===== src/rtl/pipe_credit_sink_if.sv =====
// Handshake bundle for pipe_credit_sink: launch request/grant, pipeline arrival
// port and the valid/ready output toward the consumer.
interface pipe_credit_sink_if #(
    parameter int WIDTH = 16
);
    logic             issue_req;
    logic             issue_grant;
    logic             pipe_valid_in;
    logic [WIDTH-1:0] pipe_data_in;
    logic             m_valid;
    logic [WIDTH-1:0] m_data;
    logic             m_ready;

    // master: the credit sink itself, which masters the m_* output stream
    modport master (
        input  issue_req,
        output issue_grant,
        input  pipe_valid_in,
        input  pipe_data_in,
        output m_valid,
        output m_data,
        input  m_ready
    );

    // slave: the surrounding producer pipeline and the consumer
    modport slave (
        output issue_req,
        input  issue_grant,
        output pipe_valid_in,
        output pipe_data_in,
        input  m_valid,
        input  m_data,
        output m_ready
    );
endinterface


===== src/rtl/pipe_credit_sink.sv =====
// Receiving end of a fixed-latency, non-stallable pipeline: grants launches
// against a credit pool and buffers arrivals in a FIFO with valid/ready output.
module pipe_credit_sink #(
    parameter int WIDTH = 16,
    parameter int DEPTH = 8
) (
    input  logic                       clk,
    input  logic                       rst,
    pipe_credit_sink_if.master         bus,
    output logic [$clog2(DEPTH+1)-1:0] credits,
    output logic [$clog2(DEPTH+1)-1:0] count,
    output logic                       overflow
);
    localparam int CW = $clog2(DEPTH+1);
    localparam int AW = $clog2(DEPTH);

    logic [CW-1:0]    r_credits;
    logic [CW-1:0]    r_count;
    logic [AW-1:0]    r_wr_ptr;
    logic [AW-1:0]    r_rd_ptr;
    logic             r_overflow;
    logic [WIDTH-1:0] r_mem [DEPTH];

    logic             w_grant;
    logic             w_pop;
    logic             w_full;
    logic             w_push_acc;
    logic             w_drop;

    // Up/down counter step; both or neither event leaves the value unchanged.
    function automatic logic [CW-1:0] f_updown(input logic [CW-1:0] v,
                                               input logic          dec,
                                               input logic          inc);
        logic [CW-1:0] n;
        n = v;
        case ({dec, inc})
            2'b10:   n = v - CW'(1);
            2'b01:   n = v + CW'(1);
            default: n = v;
        endcase
        return n;
    endfunction

    assign w_grant    = bus.issue_req && (r_credits != '0);
    assign w_pop      = (r_count != '0) && bus.m_ready;
    assign w_full     = (r_count == CW'(DEPTH));
    // A full FIFO still accepts when the head leaves in the same cycle.
    assign w_push_acc = bus.pipe_valid_in && (!w_full || w_pop);
    assign w_drop     = bus.pipe_valid_in && w_full && !w_pop;

    assign bus.issue_grant = w_grant;
    assign bus.m_valid     = (r_count != '0);
    assign bus.m_data      = r_mem[r_rd_ptr];
    assign credits         = r_credits;
    assign count           = r_count;
    assign overflow        = r_overflow;

    always_ff @(posedge clk) begin
        if (rst) begin
            r_credits  <= CW'(DEPTH);
            r_count    <= '0;
            r_wr_ptr   <= '0;
            r_rd_ptr   <= '0;
            r_overflow <= 1'b0;
        end else begin
            r_credits <= f_updown(r_credits, w_grant, w_pop);
            r_count   <= f_updown(r_count, w_pop, w_push_acc);
            if (w_push_acc) begin
                r_wr_ptr <= r_wr_ptr + AW'(1);
            end
            if (w_pop) begin
                r_rd_ptr <= r_rd_ptr + AW'(1);
            end
            if (w_drop) begin
                r_overflow <= 1'b1;
            end
        end
    end

    // Storage carries data only and is never reset; pointers define validity.
    always_ff @(posedge clk) begin
        if (w_push_acc) begin
            r_mem[r_wr_ptr] <= bus.pipe_data_in;
        end
    end
endmodule


===== src/flat_wrapper.sv =====
// flat-port wrapper written by rule: the top's interface ports become plain ports
module pipe_credit_sink_flat 
#(
    parameter int WIDTH = 16,
    parameter int DEPTH = 8
)
  (clk, rst, credits, count, overflow, bus_issue_req, bus_issue_grant, bus_pipe_valid_in, bus_pipe_data_in, bus_m_valid, bus_m_data, bus_m_ready);
  pipe_credit_sink_if #(.WIDTH(WIDTH)) bus_i ();
  input  logic clk;
  input  logic rst;
  output logic [$clog2(DEPTH+1)-1:0] credits;
  output logic [$clog2(DEPTH+1)-1:0] count;
  output logic overflow;
  input wire logic [$bits(bus_i.issue_req)-1:0] bus_issue_req;
  output wire logic [$bits(bus_i.issue_grant)-1:0] bus_issue_grant;
  input wire logic [$bits(bus_i.pipe_valid_in)-1:0] bus_pipe_valid_in;
  input wire logic [$bits(bus_i.pipe_data_in)-1:0] bus_pipe_data_in;
  output wire logic [$bits(bus_i.m_valid)-1:0] bus_m_valid;
  output wire logic [$bits(bus_i.m_data)-1:0] bus_m_data;
  input wire logic [$bits(bus_i.m_ready)-1:0] bus_m_ready;
  assign bus_i.issue_req = bus_issue_req;
  assign bus_issue_grant = bus_i.issue_grant;
  assign bus_i.pipe_valid_in = bus_pipe_valid_in;
  assign bus_i.pipe_data_in = bus_pipe_data_in;
  assign bus_m_valid = bus_i.m_valid;
  assign bus_m_data = bus_i.m_data;
  assign bus_i.m_ready = bus_m_ready;
  pipe_credit_sink #(.WIDTH(WIDTH), .DEPTH(DEPTH)) u_core (.clk(clk), .rst(rst), .bus(bus_i), .credits(credits), .count(count), .overflow(overflow));
endmodule

===== config.mk =====
export PLATFORM = asap7
export DESIGN_NAME = pipe_credit_sink_flat
export DESIGN_NICKNAME = d
export VERILOG_FILES = /design/src/rtl/pipe_credit_sink_if.sv /design/src/rtl/pipe_credit_sink.sv /design/src/flat_wrapper.sv
export SDC_FILE = /design/constraint.sdc
export NUM_CORES = 1
export LEC_CHECK = 0
export BUFFER_PORTS_ARGS = -buffer_cell BUFx2_ASAP7_75t_R
export CAP_MARGIN = 20
export CELL_PAD_IN_SITES_DETAIL_PLACEMENT = 2
export CELL_PAD_IN_SITES_GLOBAL_PLACEMENT = 2
export CORE_UTILIZATION = 43
export CORNER = WC
export CTS_CLUSTER_DIAMETER = 40
export DETAILED_ROUTE_END_ITERATION = 10
export PLACE_DENSITY_LB_ADDON = 0.1
export SLEW_MARGIN = 20
export SYNTH_ARGS = -nofsm -noshare
export SYNTH_HDL_FRONTEND = slang
export SYNTH_SLANG_ARGS = --single-unit

===== constraint.sdc =====
# times in ps, capacitances in fF
create_clock -name clk -period 1130 [get_ports clk]
set_clock_uncertainty 10 [all_clocks]
set_input_delay 169.5 -clock clk [delete_from_list [all_inputs] [get_ports clk]]
set_output_delay 169.5 -clock clk [all_outputs]
set_load 2 [all_outputs]

==> results of run 1 <==
[final timing paths]
kind | slack, ps | to | startpoint
worst max-delay path | 255 | bus_m_data[0] | flip-flop
worst max register to register | 482 | u_core.r_mem[3][10] | u_core.count[0]
worst min-delay path | 82 | u_core.credits[3] | rst
worst min register to register | 85 | u_core.r_wr_ptr[1] | u_core.r_wr_ptr[1]
[cell usage in the layout (no fill, tap or decap), types with 2 or more instances in the layout]
master	count
AND2x2	4
AND3x1	124
AND4x1	4
AO21x1	137
AO21x2	30
AOI21x1	2
BUFx10	19
BUFx2	53
BUFx24	6
BUFx3	3
BUFx4f	8
DFFHQNx1	144
DFFHQNx3	2
FAx1	3
INVx1	134
INVx3	5
NAND2x1	58
NAND2x2	3
NOR2x1	39
OA211x2	52
OA21x2	22
OA221x2	3
OA31x2	3
OR3x1	22
OR4x1	2
[through the flow]
step / cells / area, sq um / hold WS (ps) / setup WS, ps
floorplan: 862 / 104 / 78.5 / 605
global placement: 968 / 106 / 83.4 / 397
detailed placement: 974 / 106 / 84.5 / 388
CTS: 1005 / 113 / 81.5 / 254
global route: 1009 / 114 / 77.5 / 223
finish: 1009 / 114 / 81.5 / 255
[cells by family after synthesis]
| group | after synthesis | share of synthesized area, % |
|---|---|---|
| fa+ha+maj | 3 | 0.588 |
| flops | 146 | 40.9 |
| simple gates | 259 | 22.2 |
| compound gates | 255 | 24.9 |
| xor+xnor | 1 | 0.154 |
| buf+inv | 198 | 11.3 |
[worst min-delay path, stage by stage]
cell	delay [ps]
BUFx2	33
NOR2x1	19
AOI21x1	14
[routing by layer]
metal	share of wire [%]	global-route usage [%]	vias to the layer above
M1	-	-	2917
M2	40	24.1	4320
M3	53	23.9	295
M4	5.7	2.01	28
M5	1.5	2.15	0
M6	0	0	0
M7	0	0	-
[where the power goes]
part	internal [mW]	switching, mW	total [mW]
logic	0.0750	0.0707	0.147
clock network	0.0964	0.0496	0.146
registers	0.160	0.0224	0.183
[flip-flops by register name (all words and copies together) (netlist names), named ones only]
register	count
u_core.r_mem	128
u_core.credits	4
u_core.r_wr_ptr	3
u_core.count	4
u_core.r_rd_ptr	3
u_core.overflow	1
[area by class of cell]
type | count | share of cell area, %
multi-input combinational | 518 | 43.8
sequential | 146 | 37.4
clock buffer | 25 | 5.54
inverter | 135 | 5.20
timing repair buffer | 65 | 4.70
tap | 114 | 2.92
clock inverter | 6 | 0.422
==> flow_summary.json, run 1 <==
{
  "rows": 57,
  "n_antenna_cell": 0,
  "yosysMostFrequentCell": "DFFHQNx1",
  "dieArea_sq_um": 308,
  "rr_worst_depth": 5,
  "max_freq_mhz": 1140,
  "first_pass_iters": 4,
  "period_minus_slack_ps": 875,
  "hold_depth": 3,
  "drv_cap": 0,
  "cts_num_sinks": 146,
  "final-hold-violation-count": 0,
  "hold_class": "input port to flip-flop",
  "routabilityCongestion": 0.541,
  "worst_path_dominant_cell_family": "buffers and inverters",
  "multi_input_area_sq_um": 49.9,
  "critPathCaptureType": "primary output",
  "cpMaxStageDelayCell": "DFFHQNx3",
  "grt_max_degree": 47,
  "drc": 0,
  "avgSynthCellArea_sq_um": 0.121,
  "cp_cell_sequence": "BUFx2, NAND2x1, OA211x2, OR3x1, OA21x2, BUFx2",
  "drive_gt1_share_pct": 24.7,
  "numCtsBuffers": 17,
  "io_pins": 48,
  "max_stage_delay_ps": 185,
  "cts_setup_buffers": 0,
  "status": "completed",
  "timing.final.crit_share_pct": 77.4,
  "power_leakage_nw": 1440,
  "m4_length_microns": 153,
  "ant_nets": 0,
  "synthArstFlopShare_pct": 0,
  "ys_warn_count": 1,
  "setup_viol": 0,
  "regArea_sq_um": 42.6,
  "area_growth_pct": 9.34,
  "drt_wl_total_microns": 2700,
  "crit_path_start_kind": "flip-flop",
  "worst_pin_slew_ps": 246,
  "ys_seq_elements": 146,
  "portBuffers": 47,
  "synthFlopType": "DFFHQNx1",
  "crit_fanout": 44,
  "ctsHoldBuffers": 0,
  "h-tree-depth": 4,
  "path_class": "flip-flop to primary output",
  "grt_pass1_wl_microns": 4150,
  "overflow": 0,
  "syn-cell-area_sq_um": 104,
  "drt_iter0_markers": 128,
  "cts.path.max_buffers": 2,
  "n_fill_cell": 1606,
  "syn_inst": 862,
  "synth_commonest_cells": "DFFHQNx1 (146), AO21x1 (137), INVx1 (134), AND3x1 (124), NAND2x1 (58)",
  "synth_nets": 886,
  "power_density_nw_per_um2": 4180,
  "vias": 7560,
  "wl_per_cell_microns": 2.67,
  "synth_top_cell_by_area": "DFFHQNx1",
  "wl_m2_microns": 1090,
  "clock-root-buffer": "BUFx4",
  "ys_types": 33,
  "ir_drop_uv": 1170,
  "crit_cells": 6,
  "clk_pin_slew_ps": 24,
  "die_h_microns": 17.6,
  "grt_pass1_vias": 7698,
  "insertion_delay_ps": 124,
  "arrival_ps": 696,
  "yosysSeqAreaShare_pct": 40.9,
  "hpwl_microns": 1750,
  "synth_top_area_share_pct": 40.9,
  "cts_resized": 0,
  "core-area_sq_um": 239,
  "start_util_pct": 43.7,
  "final_nets": 907,
  "cpMostUsedCell": "BUFx2",
  "vias_per_cell": 7.49,
  "cts_tree": "done",
  "utilization_pct": 47.8,
  "max_slew_margin_pct": 23.1,
  "grtUsageTotal_pct": 10.8,
  "rsz0062_at_grt": "false",
  "crit_required_ps": 951,
  "wl_m3_microns": 1420,
  "timing.critical_path.buf_inv": 2,
  "synth_area_leaders": "DFFHQNx1 (41%), AO21x1 (12%), AND3x1 (10%), OA211x2 (5.8%), INVx1 (5.6%)",
  "finalMaxSlewViolations": 0,
  "die_w_microns": 17.6,
  "finalSetupTns_ps": 0,
  "p_total_mw": 0.476
}
Power figures use the tool's default switching activity.
==> run 2, diff against run 1 <==
- CORE_UTILIZATION: 43 -> 40
- clock period: 1130 -> 920 ps (I/O delays scaled with it)
==> run 2 against run 1 <==
Routed wire length down 1.1%. Combinational power up 25%. Die area up 6.6%. Largest cell class unchanged. Critical path type unchanged. Register-to-register slack worse by 160 ps. Cell area down 1.6%.
==> flow_summary.json, run 2 (synthesis results as in run 1) <==
{
  "first_pass_iters": 4,
  "rsz0062_at_grt": "false",
  "hpwl_microns": 1700,
  "portBuffers": 47,
  "crit_path_start_kind": "flip-flop",
  "overflow": 0,
  "crit_fanout": 55,
  "final_common_cell": "DFFHQNx1",
  "rr_worst_depth": 5,
  "cts_resized": 0,
  "grt_pass1_wl_microns": 4080,
  "clk_pin_slew_ps": 25,
  "status": "completed",
  "design_area_sq_um": 112,
  "die_h_microns": 18.1,
  "finalSetupTns_ps": 0,
  "dieArea_sq_um": 329,
  "grt_pass1_vias": 7416,
  "n_antenna_cell": 0,
  "core-area_sq_um": 256,
  "arrival_ps": 640,
  "p_total_mw": 0.542,
  "insertion_delay_ps": 125,
  "drc": 0,
  "max_freq_mhz": 1270,
  "area_growth_pct": 7.60,
  "hold_depth": 3,
  "start_util_pct": 40.6,
  "worst_pin_slew_ps": 232,
  "hold_class": "input port to flip-flop",
  "vias": 7530,
  "clock-root-buffer": "BUFx4",
  "regMostFlops": "u_core.r_mem",
  "final_cell_mix": "DFFHQNx1 (144), AO21x1 (137), INVx1 (134), AND3x1 (124), NAND2x1 (58)",
  "numCtsBuffers": 17,
  "h-tree-depth": 4,
  "setup_viol": 0,
  "cts_num_sinks": 146,
  "vias_per_cell": 7.45,
  "grtUsageTotal_pct": 9.95,
  "rows": 59,
  "cts_setup_buffers": 0,
  "power_density_nw_per_um2": 4840,
  "max_slew_margin_pct": 27.4,
  "cts.path.max_buffers": 2,
  "ctsHoldBuffers": 0,
  "final-hold-violation-count": 0,
  "grt_max_degree": 81,
  "power_leakage_nw": 1390,
  "final_nets": 905,
  "period_minus_slack_ps": 788,
  "drt_iter0_markers": 177,
  "drive_gt1_share_pct": 24.5,
  "wl_per_cell_microns": 2.64,
  "path_class": "flip-flop to primary output",
  "routabilityCongestion": 0.542,
  "ant_nets": 0,
  "critPathCaptureType": "primary output",
  "whs_ps": 47.4,
  "drv_cap": 0,
  "die_w_microns": 18.1,
  "timing.final.crit_share_pct": 85.7,
  "largest_reg_flops": 128,
  "finalMaxSlewViolations": 0,
  "io_pins": 48,
  "crit_required_ps": 772,
  "place_area_sq_um": 106,
  "drt_wl_total_microns": 2670,
  "cts_tree": "done",
  "ir_drop_uv": 1660
}
run 2: area by class of cell:
type | count | area (sq um)
clock buffer | 21 | 4.20
clock inverter | 10 | 0.889
inverter | 135 | 5.92
tap | 118 | 3.44
fill | 1650 | 144
sequential | 146 | 42.6
multi-input combinational | 518 | 49.9
timing repair buffer | 63 | 5.13
run 2: critical path: stages, from the launching register on:
cell	delay, ps
DFFHQNx3	167
BUFx5	103
OA211x2	99
OR3x1	47
OA21x2	29
BUFx2	34
run 2: metrics by stage:
stage / instances / util (%) / worst slack, ps
floorplan: 862 / - / 404
global placement: 974 / 41.4 / 290
detailed placement: 974 / 41.4 / 288
CTS: 1005 / 43.4 / 150
global route: 1011 / 43.7 / 108
finish: 1011 / 43.7 / 132
run 2: path summary, 6_finish.rpt:
kind | slack (ps) | end | start
min reg2reg | 87 | u_core.r_wr_ptr[1] | u_core.r_wr_ptr[1]
max | 132 | bus_m_data[1] | flip-flop
min | 47 | u_core.credits[3] | rst
max reg2reg | 324 | u_core.r_mem[6][7] | u_core.count[0]
run 2: routing by layer:
layer  vias up  track usage, %  wire length [microns]  part of all wire, %
M5           0            1.36                     26                 0.97
M4          25            2.30                    146                  5.5
M1        2913               -                      -                    -
M2        4328            22.7                   1120                   42
M6           0               0                      0                    0
M3         264            21.7                   1370                   51
M7           -               0                      0                    0
run 2: report_power, final:
part	internal, mW	switching (mW)	total, mW
sequential	0.197	0.0213	0.218
clock	0.0788	0.0613	0.140
combinational	0.0922	0.0905	0.184
==> run 3, diff against run 2 <==
- RECOVER_POWER: default -> 50
==> run 3 against run 2 <==
Via count is 0.12% higher. Cell count stayed put. Critical path depth stayed put. First-iteration DRC count is 2.8% lower. Sequential power hardly changed. Critical path type unchanged. Core utilization is 0.24 points lower. Worst hold slack hardly changed.
==> flow_summary.json, run 3 (synthesis results as in run 1) <==
{
  "first_pass_iters": 4,
  "ctsHoldBuffers": 0,
  "final_cell_mix": "DFFHQNx1 (144), AO21x1 (137), INVx1 (135), AND3x1 (124), NAND2x1 (61)",
  "crit_path_start_kind": "flip-flop",
  "status": "completed",
  "ant_nets": 0,
  "finalSetupTns_ps": 0,
  "core-area_sq_um": 256,
  "max_freq_mhz": 1250,
  "cts_tree": "done",
  "start_util_pct": 40.6,
  "cpMaxStageDelayCell": "DFFHQNx3",
  "final_common_cell": "DFFHQNx1",
  "routabilityCongestion": 0.542,
  "ir_drop_uv": 1660,
  "grtUsageTotal_pct": 9.95,
  "hold_class": "input port to flip-flop",
  "dieArea_sq_um": 329,
  "period_minus_slack_ps": 799,
  "p_total_mw": 0.540,
  "cts_resized": 0,
  "min_to": "u_core.credits[3]",
  "cp_cell_sequence": "BUFx5, OA211x2, OR3x1, OA21x2, BUFx2",
  "die_h_microns": 18.1,
  "insertion_delay_ps": 125,
  "finalMaxSlewViolations": 0,
  "numCtsBuffers": 17,
  "rows": 59,
  "crit_fanout": 55,
  "final-hold-violation-count": 0,
  "max_slew_margin_pct": 23.4,
  "utilization_pct": 43.5,
  "hold_start": "rst",
  "cts.path.max_buffers": 2,
  "pre_cts_ws_ps": 288,
  "drive_gt1_share_pct": 24.0,
  "rsz0062_at_grt": "false",
  "drc": 0,
  "drv_cap": 0,
  "power_density_nw_per_um2": 4850,
  "vias_per_cell": 7.46,
  "area_growth_pct": 7.00,
  "setup_viol": 0,
  "hold_depth": 3,
  "cts_num_sinks": 146,
  "grt_pass1_vias": 7416,
  "crit_required_ps": 772,
  "clock-root-buffer": "BUFx4",
  "max_stage_delay_ps": 167,
  "worst_path_dominant_cell_family": "flip-flops",
  "power_leakage_nw": 1370,
  "r2r_setup_slack_ps": 294,
  "h-tree-depth": 4,
  "n_antenna_cell": 0,
  "fin_ws_ps": 121,
  "grt_max_degree": 81,
  "die_w_microns": 18.1,
  "clk_pin_slew_ps": 25,
  "final_nets": 905,
  "io_pins": 48,
  "r2r_end": "u_core.r_mem[6][7]",
  "hpwl_microns": 1700,
  "worst_pin_slew_ps": 245,
  "arrival_ps": 651,
  "path_class": "flip-flop to primary output",
  "placedCellCount": 974,
  "wl_per_cell_microns": 2.63,
  "timing.critical_path.buf_inv": 2,
  "grt_pass1_wl_microns": 4080,
  "overflow": 0,
  "worstReg2RegStart": "u_core.count[0]",
  "final_cell_count_no_fill": 1011,
  "timing.final.crit_share_pct": 86.8,
  "regMostFlops": "u_core.r_mem",
  "drt_iter0_markers": 172,
  "drt_wl_total_microns": 2660,
  "portBuffers": 47,
  "largest_reg_flops": 128,
  "critPathCaptureType": "primary output",
  "cts_setup_buffers": 0,
  "rr_worst_depth": 5,
  "vias": 7539
}
run 3: cell type report:
type / count / area, sq um
multi-input combinational: 518 / 49.6
tap: 118 / 3.44
sequential: 146 / 42.6
clock buffer: 21 / 4.20
inverter: 135 / 5.90
timing repair buffer: 63 / 4.83
fill: 1653 / 145
clock inverter: 10 / 0.889
run 3: metrics by stage:
step | hold slack, ps | instance area [sq um]
after global placement | 83.9 | 106
final | 47.4 | 111
after detailed placement | 86.7 | 106
after CTS | 44.9 | 111
after global routing | 40.7 | 111
after floorplan | 78.5 | 104
run 3: worst reg2reg max path, delay by kind of cell (launching register included):
family,cells,stage delay [ps]
buf+inv,1,121
flops,1,124
simple gates,2,178
compound gates,2,169
run 3: power breakdown:
group	switching, mW	total (mW)	internal [mW]
combinational	0.0906	0.183	0.0912
sequential	0.0206	0.218	0.197
clock	0.0613	0.140	0.0788
run 3: worst max path at each step:
| stage | from | to | slack [ps] | cells past startpoint |
|---|---|---|---|---|
| 3_5_place_dp | flip-flop | bus_m_data[1] | 288 | 5 |
| 4_1_cts | flip-flop | bus_m_data[5] | 150 | 5 |
| 2_1_floorplan | u_core.count[1] | u_core.credits[3] | 404 | 9 |
| 3_3_place_gp | flip-flop | bus_m_data[0] | 290 | 5 |
| 6_report | flip-flop | bus_m_data[1] | 121 | 5 |
| 5_1_grt | flip-flop | bus_m_data[1] | 108 | 5 |
run 3: routing by layer:
| metal | wire, microns | part of all wire (%) | GRT usage (%) |
|---|---|---|---|
| M2 | 1120 | 42 | 22.7 |
| M3 | 1380 | 52 | 21.7 |
| M4 | 136 | 5.1 | 2.30 |
| M5 | 26 | 0.98 | 1.36 |
| M6 | 0 | 0 | 0 |
| M7 | 0 | 0 | 0 |
